This design was run with a modified .lib file in place of the original IHP SG13G2 PDK's. Gate delays, capacitances and power were changed (see the excerpt below), so these are not the results of the original IHP SG13G2. The PDK's .lef, .gds and wire RC files are unchanged.

$ cat src/rtl/ctrl_fsm.sv
// Multi-cycle instruction control unit: fetch, decode, memory access and
// register write-back sequencing, with a bounded wait on the memory handshake.
module ctrl_fsm #(
  parameter int unsigned TIMEOUT = 15,
  parameter int unsigned CNT_W   = 8
) (
  input  logic        clk,
  input  logic        rst,
  input  logic [15:0] mem_rdata,
  input  logic        mem_ready,
  input  logic        zero_flag,
  output logic        mem_rd,
  output logic        mem_wr,
  output logic        addr_sel,
  output logic [8:0]  operand_addr,
  output logic        pc_inc,
  output logic        pc_load,
  output logic [1:0]  alu_op,
  output logic        reg_wr_en,
  output logic        reg_id,
  output logic        halted,
  output logic        illegal,
  output logic        bus_error
);

  typedef enum logic [2:0] {
    S_INIT,
    S_FETCH,
    S_DECODE,
    S_MEM,
    S_WB,
    S_HALT
  } state_t;

  typedef enum logic [5:0] {
    OP_HLT   = 6'h00,
    OP_LOAD  = 6'h01,
    OP_STORE = 6'h02,
    OP_ADD   = 6'h03,
    OP_SUB   = 6'h04,
    OP_BRA   = 6'h05,
    OP_BRZ   = 6'h06,
    OP_NOP   = 6'h07
  } opcode_t;

  // Counter value seen on the last tolerated low-ready cycle.
  localparam logic [CNT_W-1:0] TO_LAST = CNT_W'((TIMEOUT == 0) ? 0 : TIMEOUT - 1);

  state_t           state;
  state_t           state_nx;
  logic [15:0]      ir;
  logic [CNT_W-1:0] wait_cnt;
  logic [5:0]       op;
  logic             ir_load;
  logic             set_illegal;
  logic             in_wait;
  logic             timeout_hit;

  assign op           = ir[15:10];
  assign operand_addr = ir[8:0];
  assign reg_id       = ir[9];
  assign in_wait      = (state == S_FETCH) || (state == S_MEM);
  assign timeout_hit  = (TIMEOUT != 0) && in_wait && !mem_ready && (wait_cnt == TO_LAST);

  // State register, instruction register, wait counter and sticky flags.
  always_ff @(posedge clk) begin
    if (rst) begin
      state     <= S_INIT;
      ir        <= '0;
      wait_cnt  <= '0;
      illegal   <= 1'b0;
      bus_error <= 1'b0;
    end else begin
      state <= state_nx;
      if (ir_load) ir <= mem_rdata;
      // Any cycle outside a wait state (or with ready high) leaves the counter
      // at zero, so entry into FETCH/MEM always starts from a clean count.
      if (in_wait && !mem_ready && !timeout_hit) wait_cnt <= wait_cnt + 1'b1;
      else                                       wait_cnt <= '0;
      if (set_illegal) illegal   <= 1'b1;
      if (timeout_hit) bus_error <= 1'b1;
    end
  end

  // Next-state and strobe decode from current state and IR.
  always_comb begin
    state_nx    = state;
    mem_rd      = 1'b0;
    mem_wr      = 1'b0;
    addr_sel    = 1'b0;
    pc_inc      = 1'b0;
    pc_load     = 1'b0;
    alu_op      = 2'b00;
    reg_wr_en   = 1'b0;
    halted      = 1'b0;
    ir_load     = 1'b0;
    set_illegal = 1'b0;
    case (state)
      S_INIT: state_nx = S_FETCH;
      S_FETCH: begin
        mem_rd = 1'b1;
        if (mem_ready) begin
          ir_load  = 1'b1;
          pc_inc   = 1'b1;
          state_nx = S_DECODE;
        end else if (timeout_hit) begin
          state_nx = S_HALT;
        end
      end
      S_DECODE: begin
        case (op)
          OP_HLT: state_nx = S_HALT;
          OP_NOP: state_nx = S_FETCH;
          OP_BRA: begin
            pc_load  = 1'b1;
            state_nx = S_FETCH;
          end
          OP_BRZ: begin
            pc_load  = zero_flag;
            state_nx = S_FETCH;
          end
          OP_LOAD, OP_STORE, OP_ADD, OP_SUB: state_nx = S_MEM;
          default: begin
            set_illegal = 1'b1;
            state_nx    = S_HALT;
          end
        endcase
      end
      S_MEM: begin
        addr_sel = 1'b1;
        if (op == OP_STORE) mem_wr = 1'b1;
        else                mem_rd = 1'b1;
        if (mem_ready)        state_nx = (op == OP_STORE) ? S_FETCH : S_WB;
        else if (timeout_hit) state_nx = S_HALT;
      end
      S_WB: begin
        reg_wr_en = 1'b1;
        case (op)
          OP_ADD:  alu_op = 2'b01;
          OP_SUB:  alu_op = 2'b10;
          default: alu_op = 2'b00;
        endcase
        state_nx = S_FETCH;
      end
      S_HALT:  halted   = 1'b1;
      default: state_nx = S_INIT;
    endcase
  end

endmodule
$ cat config.mk
export PLATFORM = ihp-sg13g2
export DESIGN_NAME = ctrl_fsm
export DESIGN_NICKNAME = d
export VERILOG_FILES = /design/src/rtl/ctrl_fsm.sv
export SDC_FILE = /design/constraint.sdc
export NUM_CORES = 1
export LEC_CHECK = 0
export BUFFER_PORTS_ARGS = -buffer_cell sg13g2_buf_2
export CAP_MARGIN = 30
export CORE_MARGIN = 30
export CORE_UTILIZATION = 53
export DETAILED_ROUTE_END_ITERATION = 10
export HOLD_SLACK_MARGIN = 0.08
export LIB_FILES = /design/modified/sg13g2_stdcell_typ_1p20V_25C.lib
export PLACE_DENSITY = 0.81
export SYNTH_ARGS = -nofsm -noshare
export SYNTH_HDL_FRONTEND = slang
export SYNTH_SLANG_ARGS = --single-unit
$ cat constraint.sdc
create_clock -name clk -period 1.1 [get_ports clk]
set_input_delay 0.055 -clock clk [delete_from_list [all_inputs] [get_ports clk]]
set_output_delay 0.055 -clock clk [all_outputs]
set_load 0.03 [all_outputs]
$ cat ihp-sg13g2_excerpts/config.mk
# From ihp-sg13g2/config.mk (excerpt)
# A value set with ?= is a default, which the design's own settings replace.
export DONT_USE_CELLS += \
sg13g2_lgcp_1 \
sg13g2_sighold \
sg13g2_slgcp_1 \
sg13g2_dfrbp_2
export IO_PLACER_V ?= Metal2
export IO_PLACER_H ?= Metal3
export CORE_MARGIN ?= 17.5
export PLACE_DENSITY ?= 0.65
export MIN_ROUTING_LAYER    ?= Metal2
export MAX_ROUTING_LAYER    ?= Metal5
$ cat ihp-sg13g2_excerpts/tech.lef
# From ihp-sg13g2/lef/sg13g2_tech.lef (excerpt)
LAYER Metal1
  TYPE ROUTING ;
  DIRECTION HORIZONTAL ;
  PITCH 0.42 ;
  WIDTH 0.16 ;
END Metal1
LAYER Metal2
  TYPE ROUTING ;
  DIRECTION VERTICAL ;
  PITCH 0.48 ;
  WIDTH 0.20 ;
END Metal2
LAYER Metal3
  TYPE ROUTING ;
  DIRECTION HORIZONTAL ;
  PITCH 0.42 ;
  WIDTH 0.20 ;
END Metal3
LAYER Metal4
  TYPE ROUTING ;
  DIRECTION VERTICAL ;
  PITCH 0.48 ;
  WIDTH 0.20 ;
END Metal4
LAYER Metal5
  TYPE ROUTING ;
  DIRECTION HORIZONTAL ;
  PITCH 0.42 ;
  WIDTH 0.20 ;
END Metal5
# From ihp-sg13g2/lef/sg13g2_stdcell.lef (excerpt)
SITE CoreSite
  CLASS CORE ;
  SIZE 0.48 BY 3.78 ;
END CoreSite
$ cat ihp-sg13g2_excerpts/setRC.tcl
# From ihp-sg13g2/setRC.tcl (excerpt)
# kohm/um and pF/um, for estimates until the routed wires are extracted.
set_layer_rc -layer Metal2 -resistance 2.53519E-03 -capacitance 1.69121E-04
set_layer_rc -layer Metal3 -resistance 1.54329E-03 -capacitance 1.82832E-04
set_layer_rc -layer Metal4 -resistance 6.31424E-04 -capacitance 1.66454E-04
set_layer_rc -layer Metal5 -resistance 6.84051E-04 -capacitance 8.57431E-05
set_wire_rc -signal -resistance 2.07259E-03 -capacitance 1.73072E-04
set_wire_rc -clock -resistance 2.48603E-03 -capacitance 1.44812E-04
$ cat ihp-sg13g2_excerpts/modified/cells.lib
/* modified .lib (not the original values) */
/* An excerpt, not the whole library; the values are the modified ones that the flow read. It holds,
   for a selection of cell families, the type with the most instances after synthesis. It also
   covers part of the worst setup path after synthesis. Some of that path's arcs have their delay
   table, with only the index points near the path's slews and loads. Further tables are examples,
   with their first few index points only. Other cells, attributes and tables are omitted. */
/* /design/modified/sg13g2_stdcell_typ_1p20V_25C.lib (modified) */
library (sg13g2_stdcell_typ_1p20V_25C) {
  delay_model : table_lookup;
  capacitive_load_unit (1,pf);
  leakage_power_unit : "1pW";
  time_unit : "1ns";
  voltage_unit : "1V";
  input_threshold_pct_fall : 50;
  input_threshold_pct_rise : 50;
  nom_voltage : 1.2;
  output_threshold_pct_fall : 50;
  output_threshold_pct_rise : 50;
  slew_lower_threshold_pct_fall : 20;
  slew_lower_threshold_pct_rise : 20;
  slew_upper_threshold_pct_fall : 80;
  slew_upper_threshold_pct_rise : 80;
  power_lut_template (POWER_7x7ds1) {
    variable_1 : input_transition_time;
    variable_2 : total_output_net_capacitance;
  }
  lu_table_template (TIMING_DELAY_7x7ds1) {
    variable_1 : input_net_transition;
    variable_2 : total_output_net_capacitance;
  }
  power_lut_template (passive_POWER_7x1ds1) {
    variable_1 : input_transition_time;
  }
  cell (sg13g2_a21oi_1) {
    area : 9.072;
    cell_leakage_power : 122.49;
    pin (Y) {
      direction : "output";
      function : "!((A1*A2)+B1)";
      timing () {
        related_pin : "A1";
        timing_sense : negative_unate;
        timing_type : combinational;
        cell_rise (TIMING_DELAY_7x7ds1) {
          index_1 ("0.0186, 0.0966, 0.174");
          index_2 ("0.001, 0.0234, 0.039");
          values ( \
            "0.0304916, 0.116157, 0.174678", \
            "0.0472211, 0.137255, 0.196052", \
            "0.0563788, 0.154994, 0.214539" \
          );
        }
      }
      internal_power () {
        related_pin : "B1";
        rise_power (POWER_7x7ds1) {
          index_1 ("0.0186, 0.0966, 0.174");
          index_2 ("0.001, 0.0234, 0.039");
          values ( \
            "0.00149925, 0.00179838, 0.00177079", \
            "0.00145951, 0.00163201, 0.00166412", \
            "0.00156246, 0.00158083, 0.00162061" \
          );
        }
      }
    }
    pin (A1) {
      direction : "input";
      capacitance : 0.00262211;
      rise_capacitance : 0.00259775;
      fall_capacitance : 0.00264647;
    }
    pin (A2) {
      direction : "input";
      capacitance : 0.00265306;
      rise_capacitance : 0.00269336;
      fall_capacitance : 0.00261275;
    }
    pin (B1) {
      direction : "input";
      capacitance : 0.00250411;
      rise_capacitance : 0.00256546;
      fall_capacitance : 0.00244278;
    }
  }
  cell (sg13g2_and4_1) {
    area : 14.5152;
    cell_leakage_power : 168.619;
    pin (X) {
      direction : "output";
      function : "(A*B*C*D)";
      timing () {
        related_pin : "D";
        timing_sense : positive_unate;
        timing_type : combinational;
        cell_rise (TIMING_DELAY_7x7ds1) {
          index_1 ("0.0186, 0.0966, 0.174");
          index_2 ("0.0234, 0.039");
          values ( \
            "0.246992, 0.297527", \
            "0.278441, 0.328835", \
            "0.302388, 0.35277" \
          );
        }
      }
    }
    pin (A) {
      direction : "input";
      capacitance : 0.00241717;
      rise_capacitance : 0.00240353;
      fall_capacitance : 0.0024308;
    }
    pin (B) {
      direction : "input";
      capacitance : 0.00254571;
      rise_capacitance : 0.00258087;
      fall_capacitance : 0.00251054;
    }
    pin (C) {
      direction : "input";
      capacitance : 0.00254101;
      rise_capacitance : 0.00258567;
      fall_capacitance : 0.00249636;
    }
    pin (D) {
      direction : "input";
      capacitance : 0.00254913;
      rise_capacitance : 0.00260342;
      fall_capacitance : 0.00249484;
    }
  }
  cell (sg13g2_buf_1) {
    area : 7.2576;
    cell_leakage_power : 58.468;
    pin (X) {
      direction : "output";
      function : "A";
      timing () {
        related_pin : "A";
        timing_sense : positive_unate;
        timing_type : combinational;
        cell_rise (TIMING_DELAY_7x7ds1) {
          index_1 ("0.0186, 0.0966, 0.174");
          index_2 ("0.001, 0.0234");
          values ( \
            "0.0392637, 0.0910989", \
            "0.0655497, 0.11789", \
            "0.0819925, 0.134915" \
          );
        }
      }
    }
    pin (A) {
      direction : "input";
      capacitance : 0.00165227;
      rise_capacitance : 0.00167369;
      fall_capacitance : 0.00163086;
    }
  }
  cell (sg13g2_dfrbpq_1) {
    area : 48.9888;
    cell_leakage_power : 444.149;
    pin (Q) {
      direction : "output";
      function : "IQ";
      timing () {
        related_pin : "CLK";
        timing_sense : non_unate;
        timing_type : rising_edge;
        cell_rise (TIMING_DELAY_7x7ds1) {
          index_1 ("0.0186, 0.0966, 0.174");
          index_2 ("0.001, 0.0234");
          values ( \
            "0.134428, 0.190538", \
            "0.166739, 0.223344", \
            "0.188815, 0.245315" \
          );
        }
      }
    }
    pin (CLK) {
      direction : "input";
      capacitance : 0.00240962;
      rise_capacitance : 0.00258333;
      fall_capacitance : 0.00220696;
      internal_power () {
        rise_power (passive_POWER_7x1ds1) {
          index_1 ("0.0186, 0.0966, 0.174");
          values ( \
            "0.0118201, 0.0114067, 0.011435" \
          );
        }
      }
    }
    pin (D) {
      direction : "input";
      capacitance : 0.00123507;
      rise_capacitance : 0.00122629;
      fall_capacitance : 0.00124386;
    }
    pin (RESET_B) {
      direction : "input";
      capacitance : 0.00442539;
      rise_capacitance : 0.00443403;
      fall_capacitance : 0.00441819;
    }
    ff (IQ,IQN) {
      clear : "RESET_B'";
      clocked_on : "CLK";
      next_state : "D";
    }
  }
  cell (sg13g2_inv_1) {
    area : 5.4432;
    cell_leakage_power : 32.7617;
    pin (Y) {
      direction : "output";
      function : "!(A)";
      timing () {
        related_pin : "A";
        timing_sense : negative_unate;
        timing_type : combinational;
        cell_rise (TIMING_DELAY_7x7ds1) {
          index_1 ("0.0186, 0.0966");
          index_2 ("0.001, 0.0234, 0.039");
          values ( \
            "0.0146009, 0.0602768, 0.0909773", \
            "0.0282817, 0.0904391, 0.122363" \
          );
        }
      }
    }
    pin (A) {
      direction : "input";
      capacitance : 0.00246601;
      rise_capacitance : 0.00251051;
      fall_capacitance : 0.00242151;
    }
  }
  cell (sg13g2_nand2_1) {
    area : 7.2576;
    cell_leakage_power : 63.3716;
    pin (Y) {
      direction : "output";
      function : "!(A*B)";
      timing () {
        related_pin : "A";
        timing_sense : negative_unate;
        timing_type : combinational;
        cell_rise (TIMING_DELAY_7x7ds1) {
          index_1 ("0.0186, 0.0966, 0.174");
          index_2 ("0.001, 0.0234, 0.039");
          values ( \
            "0.01772, 0.067751, 0.101475", \
            "0.0340904, 0.10102, 0.135947", \
            "0.0422599, 0.12738, 0.166479" \
          );
        }
      }
      internal_power () {
        related_pin : "B";
        rise_power (POWER_7x7ds1) {
          index_1 ("0.0186, 0.0966, 0.174");
          index_2 ("0.001, 0.0234, 0.039");
          values ( \
            "0.00197569, 0.00212513, 0.00210013", \
            "0.00182118, 0.00198725, 0.00199251", \
            "0.00193902, 0.00192479, 0.00196238" \
          );
        }
      }
    }
    pin (A) {
      direction : "input";
      capacitance : 0.0023376;
      rise_capacitance : 0.00237139;
      fall_capacitance : 0.00230382;
    }
    pin (B) {
      direction : "input";
      capacitance : 0.00241228;
      rise_capacitance : 0.00250778;
      fall_capacitance : 0.00231676;
    }
  }
  cell (sg13g2_nor2_1) {
    area : 7.2576;
    cell_leakage_power : 80.4358;
    pin (Y) {
      direction : "output";
      function : "!(A+B)";
    }
    pin (A) {
      direction : "input";
      capacitance : 0.00273661;
      rise_capacitance : 0.00271096;
      fall_capacitance : 0.00276226;
    }
    pin (B) {
      direction : "input";
      capacitance : 0.00262715;
      rise_capacitance : 0.00269349;
      fall_capacitance : 0.00256081;
    }
  }
  cell (sg13g2_nor2b_2) {
    area : 12.7008;
    pin (Y) {
      direction : "output";
      function : "!(A+!B_N)";
      timing () {
        related_pin : "B_N";
        timing_sense : positive_unate;
        timing_type : combinational;
        cell_rise (TIMING_DELAY_7x7ds1) {
          index_1 ("0.0186, 0.0966, 0.174");
          index_2 ("0.001, 0.0468");
          values ( \
            "0.0793429, 0.216122", \
            "0.11775, 0.254648", \
            "0.143248, 0.280948" \
          );
        }
      }
    }
    pin (A) {
      direction : "input";
      capacitance : 0.00510449;
      rise_capacitance : 0.00524518;
      fall_capacitance : 0.0049638;
    }
    pin (B_N) {
      direction : "input";
      capacitance : 0.00241242;
      rise_capacitance : 0.00245252;
      fall_capacitance : 0.00237233;
    }
  }
  cell (sg13g2_o21ai_1) {
    area : 9.072;
    cell_leakage_power : 98.7792;
    pin (Y) {
      direction : "output";
      function : "!((A1+A2)*B1)";
      timing () {
        related_pin : "A1";
        timing_sense : negative_unate;
        timing_type : combinational;
        cell_rise (TIMING_DELAY_7x7ds1) {
          index_1 ("0.0186, 0.0966, 0.174");
          index_2 ("0.001, 0.0234, 0.039");
          values ( \
            "0.0795414, 0.266116, 0.393871", \
            "0.113464, 0.304678, 0.43277", \
            "0.135522, 0.33768, 0.466241" \
          );
        }
      }
    }
    pin (A1) {
      direction : "input";
      capacitance : 0.00306811;
      rise_capacitance : 0.0031524;
      fall_capacitance : 0.00298382;
    }
    pin (A2) {
      direction : "input";
      capacitance : 0.00303995;
      rise_capacitance : 0.00321006;
      fall_capacitance : 0.00286983;
    }
    pin (B1) {
      direction : "input";
      capacitance : 0.00292076;
      rise_capacitance : 0.00300265;
      fall_capacitance : 0.00283887;
    }
  }
  cell (sg13g2_or3_1) {
    area : 12.7008;
    cell_leakage_power : 119.485;
    pin (X) {
      direction : "output";
      function : "(A+B+C)";
      timing () {
        related_pin : "A";
        timing_sense : positive_unate;
        timing_type : combinational;
        cell_rise (TIMING_DELAY_7x7ds1) {
          index_1 ("0.0186, 0.0966");
          index_2 ("0.001, 0.0234");
          values ( \
            "0.045835, 0.0938599", \
            "0.0748638, 0.123169" \
          );
        }
      }
    }
    pin (A) {
      direction : "input";
      capacitance : 0.00277583;
      rise_capacitance : 0.00278715;
      fall_capacitance : 0.00276452;
    }
    pin (B) {
      direction : "input";
      capacitance : 0.00270456;
      rise_capacitance : 0.00274389;
      fall_capacitance : 0.00266524;
    }
    pin (C) {
      direction : "input";
      capacitance : 0.0025713;
      rise_capacitance : 0.00267435;
      fall_capacitance : 0.00246825;
    }
  }
  cell (sg13g2_tiehi) {
    area : 7.2576;
    cell_leakage_power : 62.7114;
    pin (L_HI) {
      direction : "output";
      function : "1";
    }
  }
  cell (sg13g2_xor2_1) {
    area : 14.5152;
    cell_leakage_power : 107.194;
    pin (X) {
      direction : "output";
      function : "(A^B)";
      timing () {
        related_pin : "A";
        timing_sense : non_unate;
        timing_type : combinational;
        cell_rise (TIMING_DELAY_7x7ds1) {
          index_1 ("0.0186, 0.0966, 0.174");
          index_2 ("0.001, 0.0234");
          values ( \
            "0.04933, 0.16016", \
            "0.0733653, 0.187964", \
            "0.088074, 0.211369" \
          );
        }
      }
    }
    pin (A) {
      direction : "input";
      capacitance : 0.00505584;
      rise_capacitance : 0.00511601;
      fall_capacitance : 0.00499565;
    }
    pin (B) {
      direction : "input";
      capacitance : 0.00451934;
      rise_capacitance : 0.00459076;
      fall_capacitance : 0.00444792;
    }
  }
}
# results with the modified .lib
# Word-level counts from Yosys, hierarchy flattened
# Index checks and enable logic that the tools add are counted.
[op_classes] addsub=1 eq_ne=13 muxes=21 n_bitwise=1 n_reduce_logical=13
[op_table] cell="$eq A6 B3 Y1 const B" n=4
[op_table] cell="$pmux W3 S5" n=1
[op_table] cell="$eq A6 B2 Y1 const B" n=2
[op_table] cell="$mux W3" n=4
[op_table] cell="$mux W1" n=11
[op_table] cell="$add A8 B1 Y8 const B" n=1
[op_table] cell="$eq A8 B4 Y1 const B" n=1
[op_table] cell="$reduce_or A8 Y1" n=1
[op_table] cell="$eq A3 B2 Y1 const B" n=2
[op_table] cell="$eq A3 B3 Y1 const B" n=2
[op_table] cell="$eq A6 B1 Y1 const B" n=1
[op_table] cell="$logic_not A6 Y1" n=1
[op_table] cell="$pmux W3 S2" n=1
[op_table] cell="$pmux W1 S2" n=2
[op_table] cell="$pmux W2 S2" n=1
[op_table] cell="$reduce_or A2 Y1" n=2
[op_table] cell="$reduce_or A4 Y1" n=1
[op_table] cell="$eq A3 B1 Y1 const B" n=1
[op_table] cell="$logic_and A1 B1 Y1" n=3
[op_table] cell="$logic_not A3 Y1" n=1
[op_table] cell="$reduce_or A3 Y1" n=1
[op_table] cell="$logic_not A1 Y1" n=2
[op_table] cell="$mux W2" n=1
[op_table] cell="$logic_or A1 B1 Y1" n=1
[op_table] cell="$not A1 Y1" n=1
[totals] register_bits=29 in_bits=20 out_inout_bits=21 elab_cells=54

# Depth between registers and ports, before layout
[depth] ltp_word=8 ltp_mapped=7 mapped_depth_nobuf=5

# Worst setup path after synthesis
# OpenSTA, ideal clock, no wires.
[synth_timing] path_kind="register to output" from="register state[2]" to="output alu_op[0]" arrival_ns=0.791 required_ns=1.045 path_slack_ns=0.254 stages_incl_launch_ff=4 n_path_buf=0 path_cell_list="dfrbpq_1 nor2b_2 nor2b_2 and4_1"
[synth_between] elab_chain_len=2
[synth_lines] item="from (decl)" line_no="49" text="state_t state;"
[synth_lines] item="from (signal assigned)" line_no="74" text="state <= state_nx;"
[synth_lines] item="$eq A3 B3 Y1" line_no="98" text="case (state)"
[synth_lines] item="$mux W2" line_no="98"
[synth_lines] item="to (decl)" line_no="18" text="output logic [1:0] alu_op,"
# Every way passes these cells.

# Worst setup path after layout
[layout_timing] from="register state[2]" to="output pc_inc"
[layout_between] elab_chain_len=2
[layout_lines] item="$eq A3 B1 Y1" line_no="98"
[layout_lines] item="$mux W1" line_no="98"
[layout_lines] item="to (decl)" line_no="16" text="output logic pc_inc,"
# Every way passes these cells.

# Cells and area after synthesis, for the excerpt's cell types
[synth_cells_by_type] lib_cell="nand2_1" n=37 area_um2=268.5
[synth_cells_by_type] lib_cell="dfrbpq_1" n=29 area_um2=1420.7
[synth_cells_by_type] lib_cell="a21oi_1" n=22 area_um2=199.6
[synth_cells_by_type] lib_cell="nor2_1" n=14 area_um2=101.6
[synth_cells_by_type] lib_cell="buf_1" n=13 area_um2=94.3
[synth_cells_by_type] lib_cell="xor2_1" n=5 area_um2=72.6
[synth_cells_by_type] lib_cell="and4_1" n=3 area_um2=43.5
[synth_cells_by_type] lib_cell="inv_1" n=3 area_um2=16.3
[synth_cells_by_type] lib_cell="nor2b_2" n=2 area_um2=25.4
[synth_cells_by_type] lib_cell="or3_1" n=1 area_um2=12.7
[synth_cells_by_type] lib_cell="o21ai_1" n=1 area_um2=9.1
[synth_cells_by_type] lib_cell="tiehi" n=1 area_um2=7.3
[synth_cells_by_type] lib_cell="types not in the excerpt (19)" n=36 area_um2=420.9
[synth_cells_by_type] lib_cell="all cells" n=167 area_um2=2692.5

# Cell delays on the worst setup path before layout
# OpenSTA, ideal clock, no wires.
[synth_launch] path_kind="register to output" launch_clk_at_ns=0.0000
[synth_arcs] lib_cell="dfrbpq_1" pins="CLK -> Q" edges="rise -> rise" input_slew_ns=0.0000 load_cap_pF=0.0122 arc_delay_ns=0.1546 t_out_ns=0.1546
[synth_arcs] lib_cell="nor2b_2" pins="B_N -> Y" edges="rise -> rise" input_slew_ns=0.0516 load_cap_pF=0.0078 arc_delay_ns=0.1157 t_out_ns=0.2703
[synth_arcs] lib_cell="nor2b_2" pins="B_N -> Y" edges="rise -> rise" input_slew_ns=0.0562 load_cap_pF=0.0352 arc_delay_ns=0.2000 t_out_ns=0.4703
[synth_arcs] lib_cell="and4_1" pins="D -> X" edges="rise -> rise" input_slew_ns=0.1646 load_cap_pF=0.0300 arc_delay_ns=0.3208 t_out_ns=0.7911
[synth_path_end] arrival_ns=0.7911 required_ns=1.0450 path_slack_ns=0.2539

# results with the modified .lib
==> impl_metrics.py <==
metrics = {
    "timing": {
        "period_needed_ns": 0.991,
        "drv_fanout": 0,
        "worst_pin_slew_ns": 0.245,
        "timing.max_slew.rel_slack": 0.902,
        "period_share": 0.901,
        "max_freq_mhz": 1010,
        "fin_ws_ns": 0.109,
        "rsz0062_at_grt": "no",
        "tns_ns": 0,
        "finalHoldViolCount": 0,
        "fin_skew_ns": 0.00370,
        "finalSetupViolCount": 0,
        "finalMaxSlewViolations": 0,
    },
    "grt": {
        "grt_max_degree": 9,
        "antenna_found_initial": 0,
        "grt_pass1_wl_mm": 9.01,
        "busiest_layer": "Metal2",
        "grt_util_metal2": 0.132,
        "grt_remaining_overflow": 0,
        "gr-usage-metal3": 0.0697,
        "grtUsagemetal4": 0,
        "grt_util_all_layers": 0.0485,
        "grt_pass1_vias": 1351,
    },
    "floorplanning": {
        "num_io_pins": 41,
        "start_util": 0.561,
        "die_h_um": 131,
        "core.rowCount": 18,
        "core_mm2": 0.00480,
        "die_w_um": 131,
        "die-area_mm2": 0.0172,
        "well_tap_count": 0,
    },
    "finish": {
        "multi_input_area_mm2": 0.00109,
        "seq_area_mm2": 0.00142,
        "mostFrequentLayoutCell": "buf_2",
        "nFillCells": 215,
        "nNetsFinal": 273,
        "drive_above_1_share": 0.224,
        "fin_cells": 254,
        "area_growth_pct": 33.3,
        "final_cell_mix": "buf_2, nand2_1, dfrbpq_1, tiehi, a21oi_1",
        "n_antenna_cell": 0,
    },
    "cts": {
        "cts_tree": "built",
        "clock_sinks": 29,
        "root_buffer": "buf_4",
        "clk_latency_ns": 0.16,
        "clk_path_buf_depth": 2,
        "numCtsBuffers": 9,
        "clkTransAtPathRegs_ns": 0.03,
        "htree_levels": 3,
    },
    "synthesis": {
        "ys_dominant_reg_cell": "dfrbpq_1",
        "synth_area_mm2": 0.00269,
        "ys_seq_elements": 29,
        "synth_top_area_share": 0.528,
        "yosysWarnings": 1,
        "synth_top_cell_by_area": "dfrbpq_1",
        "ys_seq_area_frac": 0.528,
        "syn_inst": 167,
        "syn_avg_cell_area_um2": 16.1,
        "ys_types": 31,
        "synthTopCellsByArea": "dfrbpq_1, nand2_1, a21oi_1, nor2_1, buf_1",
    },
    "route": {
        "drtIter0Drc": 56,
        "drt.antenna.violating_nets": 0,
        "wl_per_cell_um": 23.3,
        "drcViolationCount": 0,
        "drt-total-wl_mm": 5.91,
        "vias": 1322,
        "via_per_inst": 5.20,
        "firstDrtPassIters": 4,
    },
    "critical_path": {
        "crit_required_ns": 1.04,
        "criticalPathCategory": "flop to output pin",
        "path_cells": "nand2b_2 > nand3b_1 > inv_4 > buf_1 > buf_2",
        "cp_top_family": "simple AND/OR/NAND/NOR gates",
        "arrival_ns": 0.94,
        "cp_max_fo": 8,
        "cp-startpoint": "state[2]",
        "startpoint_type": "flop",
        "end_kind": "output pin",
        "critPathMaxStageDelay_ns": 0.19,
        "cp_slowest_cell": "nand3b_1",
        "timing.rr.start": "state[2]",
        "worst-path-buf-inv": 3,
    },
    "run_status": {
        "status": "finished clean",
    },
    "pwr": {
        "ir_drop_mv": 8.53,
        "powerDensity_mw_per_mm2": 669,
        "total_power_mw": 2.40,
        "power_leakage_nw": 89.6,
    },
    "placement": {
        "hpwl_mm": 4.44,
        "port_buffers": 40,
        "dp_slack_ns": 0.246,
        "place_congestion": 0.527,
        "placed_cells": 225,
    },
    "hold_path": {
        "worstHoldStart": "mem_ready",
        "hold_path_class": "input pin to flop",
    },
    "run": {
        "maxCapViolCount": 0,
    },
}
[routing by layer]
layer,wire [um],part of all wire,vias up
Metal3,2330,0.39,26
Metal1,-,-,712
Metal2,3480,0.59,584
Metal4,105,0.018,0
Metal5,0,0,-
[kinds of logic after synthesis]
kind of cell / count (synthesis) / share of synthesized area
xor+xnor: 8 / 0.0431
buf+inv: 21 / 0.0640
compound gates: 26 / 0.0923
simple gates: 82 / 0.270
flops: 29 / 0.528
other cells: 1 / 0.00270
[through the flow]
stage | util | cell area [um^2] | hold slack (ns)
5_1_grt | 0.748 | 3590 | 0.0994
3_5_place_dp | 0.659 | 3160 | 0.161
3_3_place_gp | 0.659 | 3160 | 0.159
2_1_floorplan | - | 2900 | 0.105
6_report | 0.748 | 3590 | 0.101
4_1_cts | 0.748 | 3590 | 0.0899
[registers in the layout (all words and copies together) (netlist names)]
register   cells
bus_error      1
state          3
ir            16
illegal        1
wait_cnt       8
[cells in the mapped netlist, drive strengths merged, types with 2 or more instances]
| master | instances |
|---|---|
| xnor2 | 3 |
| nand3 | 3 |
| a221oi | 2 |
| a21oi | 22 |
| buf | 17 |
| nor4 | 2 |
| xor2 | 5 |
| nor2 | 16 |
| nand4 | 2 |
| nand2 | 37 |
| nor3 | 4 |
| nand2b | 2 |
| and4 | 4 |
| dfrbpq | 29 |
| nor2b | 4 |
| and2 | 3 |
| inv | 4 |
| nand3b | 3 |
[power by group]
part | switching [mW] | total (mW) | internal [mW]
combinational | 0.113 | 0.219 | 0.106
clock | 0.223 | 0.584 | 0.361
sequential | 0.0192 | 1.60 | 1.58
[path summary, 6_finish.rpt]
check | to | slack [ns] | cells after the start
worst max-delay path | pc_inc | 0.11 | 5
worst min-delay path | bus_error | 0.10 | 4
worst max register to register | ir[5] | 0.22 | 6
worst min register to register | bus_error | 0.23 | 2
[final cells by class]
type,count,share of cell area
timing repair buffer,64,0.193
multi-input combinational,116,0.304
clock inverter,3,0.00455
tie,29,0.0586
sequential,29,0.396
clock buffer,9,0.0364
inverter,4,0.00758
[worst min-delay path, stage by stage]
cell and delay, ns:
buf_2 0.05, nor2_2 0.05, a21oi_1 0.04, nor2_1 0.03
[timing repair]
| action | CTS | global route |
|---|---|---|
| resized for setup | 0 | 0 |
| endpoints found under the hold margin | 16 | 0 |
| setup buffers | 0 | 0 |
| hold buffers | 17 | 0 |
Power figures use the tool's default switching activity.
